### config.mk
export PLATFORM = asap7
export DESIGN_NAME = err_scan_ctrl_flat
export DESIGN_NICKNAME = d
export VERILOG_FILES = /design/src/rtl/err_scan_if.sv /design/src/rtl/err_scan_ctrl.sv /design/src/flat_wrapper.sv
export SDC_FILE = /design/constraint.sdc
export NUM_CORES = 1
export LEC_CHECK = 0
export BUFFER_PORTS_ARGS = -buffer_cell BUFx4_ASAP7_75t_R
export CORE_AREA = 1.2 1.2 11 11.2
export CORNER = BC
export CTS_BUF_LIST = BUFx8_ASAP7_75t_R
export DETAILED_ROUTE_END_ITERATION = 10
export DIE_AREA = 0 0 12.2 12.4
export GPL_ROUTABILITY_DRIVEN = 1
export SLEW_MARGIN = 0
export SYNTH_ARGS = -nofsm -noshare
export SYNTH_HDL_FRONTEND = slang
export SYNTH_SLANG_ARGS = --single-unit
### constraint.sdc
# times in ps, capacitances in fF
create_clock -name clk -period 430 [get_ports clk]
set_clock_uncertainty 15 [all_clocks]
set_input_delay 21.5 -clock clk [delete_from_list [all_inputs] [get_ports clk]]
set_output_delay 21.5 -clock clk [all_outputs]
set_load 2 [all_outputs]
### src/rtl/err_scan_if.sv
// Handshake bundle between a serial word source / fault consumer and err_scan_ctrl.
// The master drives the frame and acknowledges reports; the slave is the scanner.
interface err_scan_if #(
    parameter int N_WORDS = 8,
    parameter int W       = 4
);
    localparam int CW  = (N_WORDS > 1) ? $clog2(N_WORDS) : 1;
    localparam int ECW = $clog2(N_WORDS + 1);

    logic           start;
    logic [W-1:0]   d_in;
    logic           d_valid;
    logic           ack;
    logic           busy;
    logic           valid;
    logic [W-1:0]   y;
    logic [CW-1:0]  ch;
    logic           e;
    logic [ECW-1:0] err_cnt;
    logic           done;

    modport master (
        output start, d_in, d_valid, ack,
        input  busy, valid, y, ch, e, err_cnt, done
    );

    modport slave (
        input  start, d_in, d_valid, ack,
        output busy, valid, y, ch, e, err_cnt, done
    );
endinterface

### src/rtl/err_scan_ctrl.sv
// Parity-error scanner: loads a frame of words, flags odd-weight words and reports
// them highest slot first over a valid/ack handshake.
module err_scan_ctrl #(
    parameter int N_WORDS = 8,
    parameter int W       = 4
) (
    input  logic     clk,
    input  logic     rst,
    err_scan_if.slave bus
);
    localparam int CW  = (N_WORDS > 1) ? $clog2(N_WORDS) : 1;
    localparam int ECW = $clog2(N_WORDS + 1);

    typedef enum logic [1:0] {S_IDLE, S_LOAD, S_REPORT, S_DONE} state_t;

    state_t          state_reg, state_next;
    logic [CW-1:0]   cnt_reg;
    logic [ECW-1:0]  err_cnt_reg;
    logic [N_WORDS-1:0] err_reg, err_next;
    logic [N_WORDS-1:0] slot_we;
    logic [W-1:0]    mem_reg [N_WORDS];

    logic          frame_start;
    logic          capture;
    logic          last_slot;
    logic          any_err;
    logic          report_valid;
    logic          ack_fire;
    logic [CW-1:0] top_idx;

    assign frame_start  = (state_reg == S_IDLE) && bus.start;
    assign capture      = (state_reg == S_LOAD) && bus.d_valid;
    assign last_slot    = (cnt_reg == CW'(N_WORDS - 1));
    assign any_err      = |err_reg;
    assign report_valid = (state_reg == S_REPORT) && any_err;
    assign ack_fire     = report_valid && bus.ack;

    // Highest flagged slot wins: later iterations override earlier ones.
    always_comb begin
        top_idx = '0;
        for (int i = 0; i < N_WORDS; i++) begin
            if (err_reg[i]) top_idx = CW'(i);
        end
    end

    // Per-slot write enable and flag update.
    genvar gi;
    generate
        for (gi = 0; gi < N_WORDS; gi++) begin : g_slot
            assign slot_we[gi]  = capture && (cnt_reg == CW'(gi));
            assign err_next[gi] = frame_start                          ? 1'b0 :
                                  slot_we[gi]                          ? ^bus.d_in :
                                  (ack_fire && (top_idx == CW'(gi)))   ? 1'b0 :
                                                                         err_reg[gi];
        end
    endgenerate

    always_ff @(posedge clk or posedge rst) begin
        if (rst) begin
            err_reg <= '0;
            for (int i = 0; i < N_WORDS; i++) mem_reg[i] <= '0;
        end else begin
            err_reg <= err_next;
            for (int i = 0; i < N_WORDS; i++) begin
                if (slot_we[i]) mem_reg[i] <= bus.d_in;
            end
        end
    end

    // Slot counter saturates at the last slot; the FSM leaves LOAD on that capture.
    always_ff @(posedge clk or posedge rst) begin
        if (rst) begin
            cnt_reg     <= '0;
            err_cnt_reg <= '0;
        end else if (frame_start) begin
            cnt_reg     <= '0;
            err_cnt_reg <= '0;
        end else if (capture) begin
            err_cnt_reg <= err_cnt_reg + ECW'(^bus.d_in);
            if (!last_slot) cnt_reg <= cnt_reg + 1'b1;
        end
    end

    always_ff @(posedge clk or posedge rst) begin
        if (rst) state_reg <= S_IDLE;
        else     state_reg <= state_next;
    end

    always_comb begin
        state_next = state_reg;
        case (state_reg)
            S_IDLE:   if (bus.start) state_next = S_LOAD;
            S_LOAD:   if (capture && last_slot) state_next = S_REPORT;
            S_REPORT: if (!any_err) state_next = S_DONE;
            S_DONE:   state_next = S_IDLE;
            default:  state_next = S_IDLE;
        endcase
    end

    always_comb begin
        bus.busy    = (state_reg != S_IDLE);
        bus.valid   = report_valid;
        bus.ch      = report_valid ? top_idx : '0;
        bus.y       = report_valid ? mem_reg[top_idx] : '0;
        bus.e       = any_err;
        bus.err_cnt = err_cnt_reg;
        bus.done    = (state_reg == S_DONE);
    end
endmodule

### src/flat_wrapper.sv
// flat-port wrapper written by rule: the top's interface ports become plain ports
module err_scan_ctrl_flat 
#(
    parameter int N_WORDS = 8,
    parameter int W       = 4
)
  (clk, rst, bus_start, bus_d_in, bus_d_valid, bus_ack, bus_busy, bus_valid, bus_y, bus_ch, bus_e, bus_err_cnt, bus_done);
  err_scan_if #(.N_WORDS(N_WORDS), .W(W)) bus_i ();
  input  logic clk;
  input  logic rst;
  input wire logic [$bits(bus_i.start)-1:0] bus_start;
  input wire logic [$bits(bus_i.d_in)-1:0] bus_d_in;
  input wire logic [$bits(bus_i.d_valid)-1:0] bus_d_valid;
  input wire logic [$bits(bus_i.ack)-1:0] bus_ack;
  output wire logic [$bits(bus_i.busy)-1:0] bus_busy;
  output wire logic [$bits(bus_i.valid)-1:0] bus_valid;
  output wire logic [$bits(bus_i.y)-1:0] bus_y;
  output wire logic [$bits(bus_i.ch)-1:0] bus_ch;
  output wire logic [$bits(bus_i.e)-1:0] bus_e;
  output wire logic [$bits(bus_i.err_cnt)-1:0] bus_err_cnt;
  output wire logic [$bits(bus_i.done)-1:0] bus_done;
  assign bus_i.start = bus_start;
  assign bus_i.d_in = bus_d_in;
  assign bus_i.d_valid = bus_d_valid;
  assign bus_i.ack = bus_ack;
  assign bus_busy = bus_i.busy;
  assign bus_valid = bus_i.valid;
  assign bus_y = bus_i.y;
  assign bus_ch = bus_i.ch;
  assign bus_e = bus_i.e;
  assign bus_err_cnt = bus_i.err_cnt;
  assign bus_done = bus_i.done;
  err_scan_ctrl #(.N_WORDS(N_WORDS), .W(W)) u_core (.clk(clk), .rst(rst), .bus(bus_i));
endmodule
### asap7_excerpts/config.mk
# From asap7/config.mk (excerpt)
# A value set with ?= is a default, which the design's own settings replace.
export DONT_USE_CELLS          = *x1p*_ASAP7* *xp*_ASAP7*
export DONT_USE_CELLS          += SDF* ICG*
export MIN_ROUTING_LAYER       ?= M2
export MIN_CLK_ROUTING_LAYER   ?= M4
export MAX_ROUTING_LAYER       ?= M7
### asap7_excerpts/tech.lef
# From asap7/lef/asap7_tech_1x_201209.lef (excerpt)
LAYER M1
  TYPE ROUTING ;
  DIRECTION VERTICAL ;
  PITCH 0.036 ;
  WIDTH 0.018 ;
END M1
LAYER M2
  TYPE ROUTING ;
  DIRECTION HORIZONTAL ;
  WIDTH 0.018 ;
  PITCH 0.045 0.036 ;
END M2
LAYER M3
  TYPE ROUTING ;
  DIRECTION VERTICAL ;
  PITCH 0.036 ;
  WIDTH 0.018 ;
END M3
LAYER M4
  TYPE ROUTING ;
  DIRECTION HORIZONTAL ;
  PITCH 0.048 ;
  WIDTH 0.024 ;
END M4
LAYER M5
  TYPE ROUTING ;
  DIRECTION VERTICAL ;
  PITCH 0.048 ;
  WIDTH 0.024 ;
END M5
LAYER M6
  TYPE ROUTING ;
  DIRECTION HORIZONTAL ;
  PITCH 0.064 ;
  WIDTH 0.032 ;
END M6
LAYER M7
  TYPE ROUTING ;
  DIRECTION VERTICAL ;
  PITCH 0.064 ;
  WIDTH 0.032 ;
  TYPE ROUTING ;
  DIRECTION VERTICAL ;
END M7
# From asap7/lef/asap7sc7p5t_28_R_1x_220121a.lef (excerpt)
SITE asap7sc7p5t
  CLASS CORE ;
  SIZE 0.054 BY 0.270 ;
END asap7sc7p5t
### asap7_excerpts/setRC.tcl
# From asap7/setRC.tcl (excerpt)
# kohm/um and fF/um, for estimates until the routed wires are extracted.
set_layer_rc -layer M2 -resistance 4.62311E-02 -capacitance 1.84542E-01
set_layer_rc -layer M3 -resistance 3.63251E-02 -capacitance 1.53955E-01
set_layer_rc -layer M4 -resistance 2.03083E-02 -capacitance 1.89434E-01
set_layer_rc -layer M5 -resistance 1.93005E-02 -capacitance 1.71593E-01
set_layer_rc -layer M6 -resistance 1.18619E-02 -capacitance 1.76146E-01
set_layer_rc -layer M7 -resistance 1.25311E-02 -capacitance 1.47030E-01
set_wire_rc -signal -resistance 3.23151E-02 -capacitance 1.73323E-01
set_wire_rc -clock -resistance 5.13971E-02 -capacitance 1.44549E-01
### asap7_excerpts/cells.lib
/* Parts of the Liberty data used for synthesis and timing (excerpt, values as in the source).
   Cells: for some kinds of gate, the type with the most instances after synthesis (run 1). Some
   cells of the worst setup path after layout (run 1) are included. Delay tables are given for some
   arcs of that path. Where several tables fit an arc's edges, the slowest sets its delay; tables
   that set no delay on this path are left out. All files have the units and conditions of the
   first. Other cells, attributes and tables are omitted. */
/* asap7/lib/NLDM/asap7sc7p5t_OA_RVT_FF_nldm_211120.lib.gz */
library (asap7sc7p5t_OA_RVT_FF_nldm_211120) {
  delay_model : table_lookup;
  capacitive_load_unit (1,ff);
  leakage_power_unit : "1pW";
  time_unit : "1ps";
  voltage_unit : "1V";
  input_threshold_pct_fall : 50;
  input_threshold_pct_rise : 50;
  nom_temperature : 0;
  nom_voltage : 0.77;
  output_threshold_pct_fall : 50;
  output_threshold_pct_rise : 50;
  slew_lower_threshold_pct_fall : 10;
  slew_lower_threshold_pct_rise : 10;
  slew_upper_threshold_pct_fall : 90;
  slew_upper_threshold_pct_rise : 90;
  operating_conditions (PVT_0P77V_0C) {
    process : 1;
    temperature : 0;
    voltage : 0.77;
  }
  lu_table_template (delay_template_7x7_x1) {
    variable_1 : input_net_transition;
    variable_2 : total_output_net_capacitance;
  }
  cell (OA211x2_ASAP7_75t_R) {
    area : 0.11664;
    pin (Y) {
      direction : output;
      function : "(A1 * B * C) + (A2 * B * C)";
      timing () {
        related_pin : "B";
        timing_sense : positive_unate;
        timing_type : combinational;
        when : "(A1 * A2 * C)";
        cell_fall (delay_template_7x7_x1) {
          index_1 ("5, 10, 20, 40, 80, 160, 320");
          index_2 ("1.44, 2.88, 5.76, 11.52, 23.04, 46.08, 92.16");
          values ( \
            "25.5709, 28.4498, 33.0229, 40.6906, 54.6497, 81.6411, 135.344", \
            "27.1545, 30.0301, 34.6137, 42.2793, 56.2518, 83.2508, 136.919", \
            "30.2822, 33.1619, 37.7473, 45.4664, 59.4371, 86.4662, 140.152", \
            "37.2423, 40.0897, 44.6696, 52.339, 66.1468, 93.1346, 146.809", \
            "48.6831, 51.7503, 56.5542, 64.3494, 78.3568, 105.297, 158.872", \
            "65.2794, 68.6959, 73.9071, 82.1731, 96.3258, 123.216, 176.919", \
            "90.0987, 93.9446, 99.7867, 108.586, 123.282, 150.49, 204.032" \
          );
        }
      }
    }
    pin (A1) {
      direction : input;
      capacitance : 0.541166;
    }
    pin (A2) {
      direction : input;
      capacitance : 0.570419;
    }
    pin (B) {
      direction : input;
      capacitance : 0.437017;
    }
    pin (C) {
      direction : input;
      capacitance : 0.447261;
    }
  }
  cell (OA21x2_ASAP7_75t_R) {
    area : 0.10206;
    leakage_power () {
      value : 118.393;
    }
    pin (Y) {
      direction : output;
      function : "(A1 * B) + (A2 * B)";
    }
    pin (A1) {
      direction : input;
      capacitance : 0.618357;
    }
    pin (A2) {
      direction : input;
      capacitance : 0.64849;
    }
    pin (B) {
      direction : input;
      capacitance : 0.636321;
    }
  }
}
/* asap7/lib/NLDM/asap7sc7p5t_SIMPLE_RVT_FF_nldm_211120.lib.gz */
library (asap7sc7p5t_SIMPLE_RVT_FF_nldm_250407) {
  cell (NAND2x1_ASAP7_75t_R) {
    area : 0.08748;
    cell_leakage_power : 73.0228;
    leakage_power () {
      value : 73.0228;
    }
    pin (Y) {
      direction : output;
      function : "(!A) + (!B)";
    }
    pin (A) {
      direction : input;
      capacitance : 1.07898;
    }
    pin (B) {
      direction : input;
      capacitance : 1.08055;
    }
  }
}
/* asap7/lib/NLDM/asap7sc7p5t_SEQ_RVT_FF_nldm_220123.lib */
library (asap7sc7p5t_SEQ_RVT_FF_nldm_220123) {
  lu_table_template (delay_template_7x7) {
    variable_1 : input_net_transition;
    variable_2 : total_output_net_capacitance;
  }
  cell (DFFASRHQNx1_ASAP7_75t_R) {
    area : 0.37908;
    leakage_power () {
      value : 190.671;
    }
    pin (QN) {
      direction : output;
      function : "IQN";
      timing () {
        related_pin : "CLK";
        timing_sense : non_unate;
        timing_type : rising_edge;
        cell_fall (delay_template_7x7) {
          index_1 ("5, 10, 20, 40, 80, 160, 320");
          index_2 ("0.72, 1.44, 2.88, 5.76, 11.52, 23.04, 46.08");
          values ( \
            "36.5224, 40.4407, 46.7566, 56.3899, 71.9257, 99.6584, 153.253", \
            "38.0546, 41.9779, 48.2945, 57.9249, 73.4601, 101.169, 154.744", \
            "40.8568, 44.7739, 51.0991, 60.73, 76.2625, 103.966, 157.508", \
            "45.0069, 48.9207, 55.2367, 64.8754, 80.4174, 108.155, 161.747", \
            "50.5199, 54.4289, 60.7485, 70.3828, 85.9414, 113.695, 167.257", \
            "57.7569, 61.6462, 67.9493, 77.5765, 93.1119, 120.851, 174.49", \
            "66.8251, 70.6945, 76.9778, 86.5942, 102.135, 129.85, 183.41" \
          );
        }
      }
    }
    pin (CLK) {
      direction : input;
      capacitance : 0.503152;
    }
    pin (D) {
      direction : input;
      capacitance : 0.623429;
    }
    pin (RESETN) {
      direction : input;
      capacitance : 0.802909;
    }
    pin (SETN) {
      direction : input;
      capacitance : 1.16446;
    }
    ff (IQN,IQNN) {
      clear : "!SETN";
      clocked_on : "CLK";
      next_state : "!D";
      preset : "!RESETN";
    }
  }
}
After elaboration in Yosys (flattened, before gate mapping) --
Cells that the tools add are included.
Storage, ports and cells: register bits 49, output and inout bits 15, input bits 9
Cells by class: order comparisons 1, equality and inequality tests 21, mux-type cells 45, reduce and logical (&&, ||, !) cells 37, $add $sub $neg 2, bitwise gates (word level) 1
Operator list (count):
- $mux 1 | 25
- $eq 3x3->1 const B | 8
- $mux 3 | 8
- $reduce_bool 3->1 | 8
- $logic_and 1x1->1 | 20
- $mux 4 | 5
- $bmux 4 s3 | 1
- $eq 3x2->1 const B | 4
- $mux 2 | 5
- $pmux 2 s4 | 1
- $reduce_or 8->1 | 1
- $eq 3x1->1 const B | 2
- $logic_not 3->1 | 2
- $add 4x1->4 | 1
- $eq 2x2->1 const B | 2
- $ge 4x4->1 const B | 1
- $ne 2x1->1 const B | 2
- $ne 2x2->1 const B | 2
- $not 3->4 | 1
- $reduce_bool 2->1 | 2
- $reduce_xor 4->1 | 1
- $add 3x1->3 const B | 1
- $reduce_and 3->1 | 1
- $eq 2x1->1 const B | 1
- 2 further kinds | 2

Logic depth before layout (Yosys ltp) --
Gate-level depths: netlist (run 1).
word-level depth 12, depth in mapped cells 8, gate-level depth less buffers 6

Worst setup path before layout (run 1) --
OpenSTA, ideal clock, no wires.
path kind register to output, start reg u_core.err_reg[4], end out bus_y[0], stages on the path, launching flop included 6, data arrival time 181.4 ps, slack 212.1 ps, cells stage by stage DFFASRHQNx1 -> AO21x1 -> NOR2x1 -> AOI211x1 -> OR3x1 -> OA211x2
Between the ends: cells in the longest elaborated chain, start to end 9, elaborated cells between the ends (all ways) 11, those cells by class mux: 8; bitwise: 1; reduce/logical: 2
Ends and longest elaborated chain:
- from (decl) | line err_scan_ctrl.sv:19 | logic [N_WORDS-1:0] err_reg, err_next;
- from (signal assigned) | line err_scan_ctrl.sv:63 | err_reg <= err_next;
- $mux 3 (4 in series) | line err_scan_ctrl.sv:42 | if (err_reg[i]) top_idx = CW'(i);
- $not 3->4 (implied by the code) | line err_scan_ctrl.sv:104 | bus.y = report_valid ? mem_reg[top_idx] : '0;
- $bmux 4 s3 | line err_scan_ctrl.sv:104
- $mux 4 (implied by the code) (2 in series) | line err_scan_ctrl.sv:104
- $mux 4 (*) | line err_scan_ctrl.sv:104
- to (decl) | line flat_wrapper.sv:17 | output wire logic [$bits(bus_i.y)-1:0] bus_y;
Mark *: on every way between the ends. The rest lies on a longest branch, timed or not. The select of a mux whose other input is x is not followed.

Worst setup path in the final report (run 1) --
start reg u_core.err_reg[4], end out bus_y[1]
Same word-level chain as after synthesis.

Use of the excerpt's cells after synthesis (run 1) --
Cells by type:
- DFFASRHQNx1 | count 49, area 18.575 um^2
- OA21x2 | count 39, area 3.980 um^2
- NAND2x1 | count 39, area 3.412 um^2
- OA211x2 | count 10, area 1.166 um^2
- other types (28) | count 155, area 14.711 um^2
- all cells | count 292, area 41.845 um^2

Cell delays on the worst setup path of the routed design (run 1) --
With extracted wires. A load is pins plus wire; the timer also models wire resistance, so a delay can differ from the table's value at that load.
Start of the path: path kind register to output, clock arrival at the launching flip-flop 36.4 ps
Arc by arc:
- DFFASRHQNx1 | arc CLK->QN, transitions rise->fall, wire delay to the input 0.0 ps, input transition 14.1 ps, load 5.91 fF, cell delay 59.3 ps
- AO21x1 | arc A2->Y, transitions fall->fall, wire delay to the input 0.2 ps, input transition 42.3 ps, load 5.07 fF, cell delay 32.5 ps
- NOR2x1 | arc B->Y, transitions fall->rise, wire delay to the input 0.8 ps, input transition 30.2 ps, load 8.58 fF, cell delay 33.7 ps
- AOI211x1 | arc A2->Y, transitions rise->fall, wire delay to the input 0.8 ps, input transition 57.0 ps, load 1.12 fF, cell delay 25.3 ps
- OR3x1 | arc C->Y, transitions fall->fall, wire delay to the input 0.2 ps, input transition 28.8 ps, load 0.75 fF, cell delay 23.5 ps
- OA211x2 | arc B->Y, transitions fall->fall, wire delay to the input 0.1 ps, input transition 8.9 ps, load 0.65 fF, cell delay 25.2 ps
- BUFx4 | arc A->Y, transitions fall->fall, wire delay to the input 0.0 ps, input transition 9.4 ps, load 2.27 fF, cell delay 19.6 ps
At the end point: data arrival time 257.9 ps, data required time 393.5 ps, slack 135.6 ps

==> flow_metrics.tcl, run 1 <==
set metrics [dict create \
    port_buffers 23 \
    synthCells 292 \
    overflow 0 \
    num_vias 2886 \
    worst_path_max_delay_cell "DFFASRHQNx1" \
    drt_wl_total_um 842 \
    required_ps 394 \
    cp-start-kind "register" \
    synth_top_cell_area_share_pct 44.39 \
    initial_utilization_pct 44.29 \
    yosys_warnings 1 \
    die_area_um2 151.3 \
    cpPeakStageDelay_ps 59 \
    yosys.area.top_type "DFFASRHQNx1" \
    hold_violations 0 \
    die_width_um 12.20 \
    mostFrequentLayoutCells "DFFASRHQNx1, TIEHIx1, NAND2x1, OA21x2, INVx1" \
    largest_reg_flops 32 \
    ys_ff_latch 49 \
    cap_violations 0 \
    yosys-top-cells-area "DFFASRHQNx1, OA21x2, NAND2x1, AO21x1, AOI211x1" \
    htree_levels 2 \
    grt_first_pass_wirelength_um 1350 \
    cp.buffers_inverters 1 \
    period_needed_ps 294.4 \
    tritoncts "built" \
    fillers 501 \
    ir_worst_vdd_mv 5.845 \
    post-cts-setup-buffer-count 0 \
    yosysSeqAreaShare_pct 44.39 \
    fmax_ghz 3.397 \
    clock_latency_ps 37 \
    power.density_nw_per_um2 23750 \
    clk_path_buf_depth 2 \
    die_h_um 12.40 \
    drt-initial-drc-count 101 \
    synth_cell_types 32 \
    leakage_nw 24.47 \
    grt_pass1_vias 2578 \
    wl_m2_um 368 \
    core_um2 94.48 \
    cp_cell_sequence "AO21x1 > NOR2x1 > AOI211x1 > OR3x1 > OA211x2 > BUFx4" \
    min_path_type "input port to async pin" \
    endpoint_kind "output port" \
    syn_area_um2 41.85 \
    place_hpwl_um 592.9 \
    path_clk_slew_ps 15 \
    gp_congestion 0.5913 \
    cts_num_sinks 49 \
    ios 24 \
    nets 363 \
    crit_family "compound AO/OA/AOI/OAI gates" \
    via_per_inst 6.759 \
    antenna_left 0 \
    drive_above_1_share_pct 31.55 \
    final.setup.tns_ps 0 \
    m3_length_um 401 \
    status "completed" \
    fin_crit_sh_pct 68.47 \
    cts_buffers 5 \
    rows 36 \
    diodes 0 \
    m4WireLength_um 52 \
    crit_type "register to output port" \
    maxSlewHeadroom_pct 58.89 \
    dp_worst_setup_slack_ps 179.7 \
    setup_viol 0 \
    fin_ws_ps 135.6 \
    placed_area_um2 46.48 \
    drcViolationCount 0 \
    tightest_slew_ps 131.6 \
    path_max_fanout 9 \
    power.total_mw 1.139 \
    syn2layout_area_growth_pct 14.56 \
    hold_buffers 4 \
    drt-pass1-iter-count 2 \
    rsz0062_at_grt "no" \
    post_cts_resized 0 \
    fin_area_um2 47.94 \
    arrival_ps 258 \
    track_usage_pct 6.919 \
    grt_max_degree 50 \
    wl_per_cell_um 1.972 \
    root_buffer "BUFx8" \
    avgSynthCellArea_um2 0.1433 \
    slew_violations 0 \
]
cells by family after synthesis:
group | synth area share, %
simple gates | 22.51
compound gates | 23.21
flops | 44.39
buf+inv | 7.770
xor+xnor | 2.021
other cells | 0.1045
stage by stage:
stage | hold WS (ps) | std cells | util, %
after floorplan | 21.78 | 340 | -
after global placement | 32.90 | 415 | 49.20
after detailed placement | 32.53 | 415 | 49.20
after CTS | 1.897 | 427 | 50.74
after global routing | 1.963 | 427 | 50.74
final | 1.642 | 427 | 50.74
cell type report:
| cell class | count | area [µm²] | share of cell area, % |
|---|---|---|---|
| flip-flops and latches | 49 | 18.57 | 38.75 |
| multi-input cells | 194 | 19.97 | 41.67 |
| tie cells | 49 | 2.143 | 4.471 |
| clock inverters | 2 | 0.1166 | 0.2433 |
| inverters | 27 | 1.254 | 2.616 |
| well taps | 72 | 2.100 | 4.380 |
| clock buffers | 6 | 1.050 | 2.190 |
| repair buffers | 28 | 2.726 | 5.687 |
per-layer routing:
metal / share of wire [%] / track usage [%] / up-vias
M1: - / - / 1058
M2: 44 / 17.44 / 1670
M3: 48 / 13.39 / 140
M4: 6.2 / 1.494 / 18
M5: 2.3 / 1.538 / 0
M6: 0 / 0 / 0
M7: 0 / 0 / -
power by group:
part           internal, mW  leakage, nW  switching (mW)  total [mW]
Sequential            0.284         5.83          0.0789       0.363
Clock                0.0650        0.978          0.0577       0.123
Combinational         0.312         17.7           0.341       0.653
final timing paths:
check / endpoint / start / slack (ps) / cells past startpoint
max: bus_y[1] / u_core.err_reg[4] / 136 / 6
min: u_core.bus.err_cnt[2] / rst / 2 / 3
max reg2reg: u_core.err_reg[4] / u_core.state_reg[1] / 192 / 5
min reg2reg: u_core.mem_reg[4] / u_core.mem_reg[4] / 33 / 2
max in group asynchronous: u_core.state_reg[0] / rst / 358 / 3
min in group clk: u_core.state_reg[0] / bus_start / 2 / 4
synth_stat cells, drive strengths merged:
cell,number
AND2,14
AND3,10
AND4,8
AO21,22
AOI21,2
AOI211,9
BUF,21
DFFASRHQN,49
INV,27
NAND2,39
NAND3,1
NOR2,3
OA21,39
OA211,10
OAI21,2
OAI22,4
OR2,3
OR3,20
OR4,3
TIEHI,1
XNOR2,4
XOR2,1
worst register-to-register path, stage by stage, from the launching register on:
cell and delay (ps):
DFFASRHQNx1 67, INVx3 13, OR3x2 32, OR3x1 45, OA211x2 43, AO21x2 18
Power figures use the tool's default switching activity.
==> inputs of run 2 (changes only) <==
- PLACE_DENSITY: not set -> 0.66
- clock period: 430 -> 250 ps (I/O delays scaled with it)
==> flow_metrics.tcl, run 2 (synthesis results as in run 1) <==
set metrics [dict create \
    drt-pass1-iter-count 4 \
    placed_cells 420 \
    cts_num_sinks 49 \
    r2r_start "u_core.state_reg[1]" \
    grt_max_degree 50 \
    fin_area_um2 50.10 \
    grt_first_pass_wirelength_um 1316 \
    slew_violations 0 \
    tritoncts "built" \
    die_h_um 12.40 \
    r2r_slack_ps 23 \
    place_hpwl_um 597.9 \
    nets 382 \
    crit_type "register to output port" \
    endpoint_kind "output port" \
    r2r-end "u_core.err_reg[4]" \
    tightest_slew_ps 121.9 \
    die_area_um2 151.3 \
    arrival_ps 229 \
    rows 36 \
    cp_cell_sequence "BUFx3 > NAND2x2 > BUFx6f > OA211x2 > AOI211x1 > OR3x1 > OA211x2 > BUFx6f" \
    maxSlewHeadroom_pct 61.92 \
    status "complete, but fails checks" \
    drt-initial-drc-count 59 \
    mostFrequentLayoutCells "DFFASRHQNx1, TIEHIx1, OA21x2" \
    overflow 0 \
    drcViolationCount 0 \
    required_ps 223 \
    fillers 511 \
    diodes 0 \
    p_seq_share_pct 29.9 \
    fin_util_pct 53.02 \
    die_width_um 12.20 \
    htree_levels 2 \
    drt_wl_total_um 841 \
    dp_worst_setup_slack_ps 15.39 \
    switching_power_mw 0.8500 \
    largest_reg_flops 32 \
    setup_viol 5 \
    power_frac_comb_pct 60.3 \
    path_clk_slew_ps 14 \
    cpPeakStageDelay_ps 56 \
    core_um2 94.48 \
    swShare_pct 40.88 \
    track_usage_pct 6.816 \
    whs_endpoint "u_core.mem_reg[8]" \
    worst_hold_slack_ps -0.7370 \
    cts_buffers 5 \
    placed_area_um2 46.92 \
    hp-start "bus_d_in[0]" \
    cap_violations 0 \
    hold_violations 7 \
    fin_ws_ps -6.413 \
    period_needed_ps 256.4 \
    min_path_type "input port to register" \
    p_int_mw 1.229 \
    ios 24 \
    fin_crit_sh_pct 102.6 \
    violations "hold timing, setup timing" \
    clock_latency_ps 38 \
    antenna_left 0 \
    clockPowerShare_pct 9.8 \
    root_buffer "BUFx8" \
    final_cells 445 \
    leakage_nw 27.01 \
    wl_per_cell_um 1.890 \
    num_vias 2920 \
    fmax_ghz 3.900 \
    path_max_fanout 6 \
    ir_worst_vdd_mv 10.52 \
    via_per_inst 6.562 \
    rsz0062_at_grt "yes" \
    drive_above_1_share_pct 36.46 \
    gp_congestion 0.5962 \
    clk_path_buf_depth 2 \
    port_buffers 23 \
    initial_utilization_pct 44.29 \
    worst_path_max_delay_cell "DFFASRHQNx1" \
    syn2layout_area_growth_pct 19.72 \
    cp-start-kind "register" \
    power.density_nw_per_um2 41510 \
    reg2regPathDepth 5 \
    hold_depth 3 \
    grt_pass1_vias 2604 \
]
## run 2: final cells by class
class / instances / area [µm²] / share of cell area (%)
clock inverters: 1 / 0.04374 / 0.08731
repair buffers: 45 / 4.432 / 8.847
well taps: 72 / 2.100 / 4.191
tie cells: 49 / 2.143 / 4.278
multi-input cells: 196 / 20.50 / 40.92
inverters: 27 / 1.254 / 2.503
flip-flops and latches: 49 / 18.57 / 37.08
clock buffers: 6 / 1.050 / 2.095
## run 2: per-layer routing
metal,wire (µm),track usage (%),vias up
M1,-,-,1098
M2,331,16.38,1643
M3,421,13.63,153
M4,73,1.913,26
M5,14,1.346,0
M6,0,0,0
M7,0,0,-
## run 2: worst max path at each step
stage / start / endpoint / slack (ps) / cells after the start
floorplan: u_core.err_reg[4] / bus_y[0] / 41 / 5
global placement: u_core.err_reg[4] / bus_y[0] / 19 / 7
detailed placement: u_core.err_reg[2] / bus_y[1] / 15 / 7
CTS: u_core.err_reg[4] / bus_y[0] / -8 / 8
global route: u_core.err_reg[1] / bus_y[3] / -12 / 8
finish: u_core.err_reg[4] / bus_y[0] / -6 / 8
## run 2: timing repair
item	4_1_cts	5_1_grt
hold buffers	8	1
setup buffers	5	2
setup endpoints to repair	5	4
pin swaps	11	8
cloned	0	2
endpoints found under the hold margin	38	1
resized for setup	15	3
## run 2: power groups by stage
| stage | combinational [mW] | sequential (mW) | clock [mW] |
|---|---|---|---|
| 2_1_floorplan | 1.04 | 0.584 | 0 |
| 3_3_place_gp | 1.12 | 0.629 | 0 |
| 3_5_place_dp | 1.13 | 0.629 | 0 |
| 4_1_cts | 1.21 | 0.621 | 0.205 |
| 5_1_grt | 1.30 | 0.629 | 0.214 |
| 6_report | 1.25 | 0.621 | 0.204 |
## run 2: metrics by stage
| stage | power (mW) | setup TNS (ps) |
|---|---|---|
| after global routing | 2.142 | -54.61 |
| after global placement | 1.750 | 0 |
| final | 2.079 | -22.77 |
| after CTS | 2.037 | -28.46 |
| after detailed placement | 1.756 | 0 |
| after floorplan | 1.626 | 0 |
## run 2: critical path: cells and delay by family, from the launching register on
family                 cells  cell delay, ps
DFF                        1              56
AOI/OAI and AO/OA          3              55
buffers and inverters      3              49
and+or+nand+nor            2              31
==> inputs of run 3 (changes only) <==
- CAP_MARGIN: not set -> 25
- HOLD_SLACK_MARGIN: not set -> 8.0
==> flow_metrics.tcl, run 3 (synthesis results as in run 1) <==
set metrics [dict create \
    status "complete, but fails checks" \
    violations "setup timing" \
    die_area_um2 151.3 \
    drive_above_1_share_pct 37.14 \
    endpoint_kind "output port" \
    root_buffer "BUFx8" \
    path_clk_slew_ps 15 \
    maxSlewHeadroom_pct 62.54 \
    htree_levels 2 \
    grt_max_degree 50 \
    via_per_inst 6.595 \
    overflow 0 \
    power.density_nw_per_um2 41300 \
    fmax_ghz 3.900 \
    clock_latency_ps 38 \
    placed_area_um2 46.92 \
    setup_viol 5 \
    path_max_fanout 6 \
    fin_ws_ps -6.395 \
    track_usage_pct 6.834 \
    die_h_um 12.40 \
    arrival_ps 229 \
    cpPeakStageDelay_ps 57 \
    gp_congestion 0.5962 \
    cp_cell_sequence "BUFx3 > NAND2x2 > BUFx6f > OA211x2 > AOI211x1 > OR3x1 > OA211x2 > BUFx6f" \
    slew_violations 0 \
    syn2layout_area_growth_pct 20.42 \
    dp_worst_setup_slack_ps 15.39 \
    required_ps 223 \
    core_um2 94.48 \
    leakage_nw 27.19 \
    drt_wl_total_um 850 \
    cts_num_sinks 49 \
    fin_area_um2 50.39 \
    drt-initial-drc-count 58 \
    nets 386 \
    cts_buffers 5 \
    period_needed_ps 256.4 \
    ios 24 \
    die_width_um 12.20 \
    grt_pass1_vias 2622 \
    rsz0062_at_grt "yes" \
    num_vias 2961 \
    ir_worst_vdd_mv 10.54 \
    initial_utilization_pct 44.29 \
    tritoncts "built" \
    min_path_type "input port to register" \
    largest_reg_flops 32 \
    cap_violations 0 \
    diodes 0 \
    fin_crit_sh_pct 102.6 \
    wl_per_cell_um 1.893 \
    hold_violations 0 \
    tightest_slew_ps 119.9 \
    crit_type "register to output port" \
    worst_path_max_delay_cell "DFFASRHQNx1" \
    antenna_left 0 \
    cp-start-kind "register" \
    drcViolationCount 0 \
    grt_first_pass_wirelength_um 1320 \
    clk_path_buf_depth 2 \
    rows 36 \
    place_hpwl_um 597.9 \
    drt-pass1-iter-count 4 \
    mostFrequentLayoutCells "DFFASRHQNx1, TIEHIx1, OA21x2" \
    port_buffers 23 \
]
[run 3: metrics by stage]
stage                     power (mW)  hold WS [ps]  cells  utilization, %  setup TNS, ps
after floorplan                1.626         12.78    340               -              0
after global placement         1.750         27.60    420           49.66              0
after detailed placement       1.756         27.87    420           49.66              0
after CTS                      2.038         10.90    444           52.79         -28.46
after global routing           2.144         14.05    449           53.33         -54.61
final                          2.081         12.05    449           53.33         -23.26
[run 3: repair_timing]
item,CTS,global route
endpoints found under the setup margin,5,4
gates resized for setup,15,3
hold buffers,12,1
setup buffers,5,2
gates cloned,0,2
endpoints found under the hold margin,84,2
pin swaps,11,8
[run 3: layout make-up]
cell class	instances	area (µm²)
flip-flops and latches	49	18.57
multi-input cells	196	20.50
inverters	27	1.254
repair buffers	49	4.724
clock inverters	1	0.04374
fillers	515	44.09
clock buffers	6	1.050
tie cells	49	2.143
well taps	72	2.100
[run 3: final timing paths]
check,from,to,slack (ps),depth (start not counted)
worst max-delay path,u_core.err_reg[4],bus_y[0],-6,8
worst min-delay path,bus_d_valid,u_core.cnt_reg[0],12,5
worst max register to register,u_core.state_reg[1],u_core.err_reg[4],24,5
worst min register to register,u_core.mem_reg[19],u_core.mem_reg[19],34,2
max in group asynchronous,rst,u_core.mem_reg[19],170,5
min in group asynchronous,rst,u_core.bus.err_cnt[3],20,5
[run 3: worst max-delay path, delay by kind of cell (launching register included)]
kind            cells  cell delay (ps)
flops               1               57
compound gates      3               54
buf+inv             3               49
simple gates        2               31
[run 3: report_power, final]
part	switching (mW)	internal, mW	total [mW]	leakage (nW)
clock	0.0940	0.110	0.204	0.930
combinational	0.623	0.632	1.26	20.4
sequential	0.133	0.488	0.622	5.83
total	0.851	1.23	2.08	27.2
[run 3: layer usage]
layer | vias up | global-route usage, % | wire [µm]
M1 | 1107 | - | -
M2 | 1691 | 16.26 | 338
M3 | 141 | 13.85 | 430
M4 | 22 | 1.756 | 63
M5 | 0 | 1.456 | 17
M6 | 0 | 0 | 0
M7 | - | 0 | 0
